==> src/rtl/uart_cmd_arbiter.sv <==
// uart_cmd_arbiter
//   Arbitrates two command requesters (m0, m1) onto a single UART controller
//   command port. Grants round-robin, keeps exactly one command in flight,
//   and for reads routes the returned byte (or a timeout error) back to the
//   requester that issued the command.
//
// Ports
//   clk, rst_n                 clock, asynchronous active-low reset
//   mX_cmd / mX_cmd_vld        requester command (MSB = 1 read, 0 write)
//   mX_cmd_rdy                 combinational grant, only in IDLE
//   mX_rd_data/_vld/_err       read completion (one-cycle vld, err = timeout)
//   u_cmd / u_cmd_vld          command presented to the UART controller
//   u_cmd_rdy                  UART controller idle/ready
//   u_read_rdy / u_read_data   read-data-valid pulse and data from UART
module uart_cmd_arbiter #(
  parameter int CMD_WIDTH  = 16,
  parameter int READ_WIDTH = 8,
  parameter int TIMEOUT    = 65535
) (
  input  logic                  clk,
  input  logic                  rst_n,
  input  logic [CMD_WIDTH-1:0]  m0_cmd,
  input  logic                  m0_cmd_vld,
  output logic                  m0_cmd_rdy,
  output logic [READ_WIDTH-1:0] m0_rd_data,
  output logic                  m0_rd_vld,
  output logic                  m0_rd_err,
  input  logic [CMD_WIDTH-1:0]  m1_cmd,
  input  logic                  m1_cmd_vld,
  output logic                  m1_cmd_rdy,
  output logic [READ_WIDTH-1:0] m1_rd_data,
  output logic                  m1_rd_vld,
  output logic                  m1_rd_err,
  output logic [CMD_WIDTH-1:0]  u_cmd,
  output logic                  u_cmd_vld,
  input  logic                  u_cmd_rdy,
  input  logic                  u_read_rdy,
  input  logic [READ_WIDTH-1:0] u_read_data
);

  typedef enum logic [2:0] {IDLE, ISSUE, GUARD, WAIT_DONE, WAIT_READ} state_t;

  // Counter compares against TIMEOUT-1: it is 0 on the first WAIT_READ
  // cycle, so the error pulse lands TIMEOUT cycles after entry.
  localparam logic [15:0] TO_LAST = 16'(TIMEOUT - 1);

  state_t               state;
  logic [CMD_WIDTH-1:0] cmd_q;
  logic                 owner;   // 0 = m0, 1 = m1
  logic                 last;    // requester granted most recently
  logic [15:0]          cnt;
  logic                 gnt0, gnt1;

  // With both requesting, the one not granted last wins. last resets to 1
  // so m0 wins the first tie.
  always_comb begin
    gnt1 = m1_cmd_vld & (~m0_cmd_vld | ~last);
    gnt0 = m0_cmd_vld & ~gnt1;
  end

  // rst_n gating keeps the grants low while reset is held even though the
  // state register already sits in IDLE.
  assign m0_cmd_rdy = rst_n & (state == IDLE) & gnt0;
  assign m1_cmd_rdy = rst_n & (state == IDLE) & gnt1;
  assign u_cmd_vld  = (state == ISSUE);
  assign u_cmd      = cmd_q;

  always_ff @(posedge clk or negedge rst_n) begin
    if (!rst_n) begin
      state      <= IDLE;
      cmd_q      <= '0;
      owner      <= 1'b0;
      last       <= 1'b1;
      cnt        <= '0;
      m0_rd_data <= '0;
      m0_rd_vld  <= 1'b0;
      m0_rd_err  <= 1'b0;
      m1_rd_data <= '0;
      m1_rd_vld  <= 1'b0;
      m1_rd_err  <= 1'b0;
    end else begin
      m0_rd_vld <= 1'b0;
      m0_rd_err <= 1'b0;
      m1_rd_vld <= 1'b0;
      m1_rd_err <= 1'b0;
      case (state)
        IDLE: begin
          if (gnt0 | gnt1) begin
            cmd_q <= gnt1 ? m1_cmd : m0_cmd;
            owner <= gnt1;
            last  <= gnt1;
            state <= ISSUE;
          end
        end
        ISSUE: begin
          if (u_cmd_rdy) state <= GUARD;
        end
        // One dead cycle: the controller's rdy may still read high right
        // after the handshake, before it has gone busy.
        GUARD: begin
          if (cmd_q[CMD_WIDTH-1]) begin
            cnt   <= '0;
            state <= WAIT_READ;
          end else begin
            state <= WAIT_DONE;
          end
        end
        WAIT_READ: begin
          // Data beats the timeout when both land on the same cycle.
          if (u_read_rdy || cnt == TO_LAST) begin
            if (owner) begin
              m1_rd_vld  <= 1'b1;
              m1_rd_err  <= ~u_read_rdy;
              m1_rd_data <= u_read_rdy ? u_read_data : '0;
            end else begin
              m0_rd_vld  <= 1'b1;
              m0_rd_err  <= ~u_read_rdy;
              m0_rd_data <= u_read_rdy ? u_read_data : '0;
            end
            state <= WAIT_DONE;
          end else begin
            cnt <= cnt + 16'd1;
          end
        end
        WAIT_DONE: begin
          if (u_cmd_rdy) state <= IDLE;
        end
        default: state <= IDLE;
      endcase
    end
  end

endmodule

==> config.mk <==
export PLATFORM = ihp-sg13g2
export DESIGN_NAME = uart_cmd_arbiter
export DESIGN_NICKNAME = d
export VERILOG_FILES = /design/src/rtl/uart_cmd_arbiter.sv
export SDC_FILE = /design/constraint.sdc
export NUM_CORES = 1
export LEC_CHECK = 0
export ABC_AREA = 1
export BUFFER_PORTS_ARGS = -buffer_cell sg13g2_buf_2
export CORE_MARGIN = 22
export CORE_UTILIZATION = 55
export CTS_CLUSTER_DIAMETER = 60
export DETAILED_ROUTE_END_ITERATION = 8
export PLACE_DENSITY = 0.95
export SLEW_MARGIN = 20
export SYNTH_ARGS = -nofsm -noshare
export SYNTH_HDL_FRONTEND = slang
export SYNTH_SLANG_ARGS = --single-unit
==> constraint.sdc <==
create_clock -name clk -period 2.55 [get_ports clk]
set_input_delay 0.765 -clock clk [delete_from_list [all_inputs] [get_ports clk]]
set_output_delay 0.765 -clock clk [all_outputs]
set_load 0.02 [all_outputs]
==> metrics.yaml <==
global_routing:
  grt_pass1_wl_um: 16800
  grt.overflow.total: 0
  antenna_found_initial: 0
  grt.total_usage: 0.0783
  grt_pass1_vias: 2584
  grt_max_degree: 17
yosys:
  synthCells: 334
  synth.avg_cell_area_um2: 15.1
  ys_types: 21
  syn-num-nets: 380
  syn_area_mm2: 0.00503
  synth-seq-area-share: 0.555
  ys.warnings.count: 1
  yosys_register_bits: 57
  ys.flop_type: "dfrbpq_1"
power:
  switching_share: 0.263
  pwr-share-comb: 0.234
  clkPwrFrac: 0.232
  pwr-share-seq: 0.534
  p_int_w: 0.00234
  power.switching_w: 0.000837
  ir_worst_vdd_mv: 4.27
  power_per_cell_area_mw_per_mm2: 505
  p_leak_nw: 215
die:
  io-pin-count: 85
  fp.dieW_um: 140
  num_rows: 25
  dieArea_mm2: 0.0195
  start_util: 0.557
  core-area_mm2: 0.00903
  tap_cells: 0
  die_h_um: 140
cts:
  postCtsSetupBuffers: 0
  cts_sinks: 57
  clockBufferDepth: 2
  clkTransAtPathRegs_ns: 0.03
  holdBufCountCts: 0
  clk_latency_ns: 0.33
  cts_buffers: 17
  root_buffer: "buf_4"
  tritoncts: "done"
  htreeDepth: 4
  ctsResizeCount: 0
critical_path:
  path_class: "in2out"
  startpoint_type: "primary input"
  r2r.worst_path.cells: 7
  cp_data_required_time_ns: 1.79
  crit_fanout: 3
  arrival_ns: 1.37
  critPathCaptureType: "primary output"
cells_and_area:
  multi_input_area_mm2: 0.00179
  ff_latch_area_mm2: 0.00279
  fillers: 419
  layout-drive-gt1-share: 0.275
  syn_to_final_growth_pct: 25.1
  antennaDiodeCount: 0
  fin_nets: 496
placed_design:
  place.gp.congestion: 0.577
  place_ws_ns: 0.429
  port-buffer-count: 84
  post-dp-hpwl_um: 8200
timing:
  drv_fanout: 1
  max_freq_ghz: 0.468
  slew_headroom: 0.893
  min_period_over_period: 0.837
  finalHoldViolCount: 0
  rsz0062_at_grt: "no"
  fin_crit_ns: 2.13
  worstMarginPinSlew_ns: 0.268
  fin_setup_tns_ns: 0
  worst_clock_skew_ns: 0.00459
  setup_slack_ns: 0.415
  slew_viol_final: 0
  setup_viol: 0
worst_hold_path:
  hold_path.class: "reg2reg"
  min_path_cells: 2
route:
  dr_wl_metal3_um: 4620
  top_layer: "Metal4"
  wl_metal2_um: 5600
  drc: 0
  via_per_inst: 5.65
  first_pass_iters: 4
  wire_per_inst_um: 23.6
  antenna_left: 0
  drt-initial-drc-count: 169
  wl_um: 10700
  wl_metal4_um: 502
  vias: 2571
outcome:
  failed_checks: "max-fanout violations"
  status: "finished, violations left"
job:
  cap_viol_max_count: 0
==> Yosys cell counts, types with 3 or more instances <==
library cell	n	area, um^2
nor2_2	6	65.3
o21ai_1	35	318
nand2b_1	9	81.6
dfrbpq_1	57	2790
nor3_2	4	65.3
nand4_1	6	65.3
inv_1	63	343
nand3b_1	3	38.1
a22oi_1	16	174
nand3_1	16	145
buf_2	4	36.3
nand2_1	82	595
nand2_2	10	109
nor2_1	10	72.6
inv_2	4	29.0
==> routing by layer <==
| metal | GRT usage | up-vias |
|---|---|---|
| Metal1 | - | 1337 |
| Metal2 | 0.205 | 1138 |
| Metal3 | 0.118 | 96 |
| Metal4 | 0.00121 | 0 |
| Metal5 | 0 | - |
==> per-stage QoR <==
step	area, um^2	cells	util	power (W)	hold slack [ns]
2_1_floorplan	5030	334	-	0.00212	0.272
3_3_place_gp	5860	431	0.649	0.00240	0.275
3_5_place_dp	5860	431	0.649	0.00244	0.280
4_1_cts	6290	455	0.697	0.00319	0.289
5_1_grt	6290	455	0.697	0.00331	0.302
6_report	6290	455	0.697	0.00318	0.287
==> area by class of cell <==
| class | instances | share of cell area |
|---|---|---|
| multi-input cells | 203 | 0.285 |
| clock inverters | 7 | 0.00606 |
| inverters | 67 | 0.0591 |
| repair buffers | 104 | 0.144 |
| clock buffers | 17 | 0.0623 |
| flip-flops and latches | 57 | 0.444 |
==> registers in the layout, indices dropped and copies added, names as in the netlist, 3 cells and up <==
signal and count:
state 3, u_cmd 16, m0_rd_data 8, cnt 16
m1_rd_data 8
==> layout by cell type (no fill, tap or decap), drive strengths merged <==
cell type  synthesis  final
dfrbpq            57     57
xnor2              1      1
nand2b             9      9
o21ai             35     35
inv               67     74
nor4               1      1
buf                7    121
nor3               6      6
a21oi              2      2
nand4              6      6
nand3             16     16
nor2              16     16
a22oi             16     16
nand3b             3      3
nand2             92     92
==> worst max-delay path: stages <==
cell and delay, ns:
buf_2 0.06, inv_1 0.04, a21oi_1 0.10, inv_1 0.08
nor2_2 0.07, inv_1 0.06, nor2_1 0.08, buf_2 0.12
==> cells by family (layout without fill, tap and decap cells) <==
group,after synthesis,count (layout),share of synthesized area
DFF,57,57,0.555
and+or+nand+nor,149,149,0.252
buffers and inverters,74,195,0.0888
xor gates and xnor gates,1,1,0.00289
AOI/OAI and AO/OA,53,53,0.101
==> final timing paths <==
path | startpoint | to | slack (ns)
setup / recovery | m1_cmd_vld | m1_cmd_rdy | 0.42
min in group asynchronous | rst_n | m1_rd_data[6] | 0.69
hold reg to reg | m1_rd_data[2] | m1_rd_data[2] | 0.29
setup reg to reg | state[2] | cnt[2] | 1.15
hold / removal | m1_rd_data[2] | m1_rd_data[2] | 0.29
max in group asynchronous | rst_n | cnt[9] | 1.07
==> power by group through the flow <==
stage	combinational (W)	clock, W	sequential, W
2_1_floorplan	0.000320	0	0.00180
3_3_place_gp	0.000704	0	0.00170
3_5_place_dp	0.000731	0	0.00171
4_1_cts	0.000747	0.000750	0.00170
5_1_grt	0.000811	0.000787	0.00172
6_report	0.000742	0.000738	0.00170
Note: power is estimated with default switching activity, not from simulation.
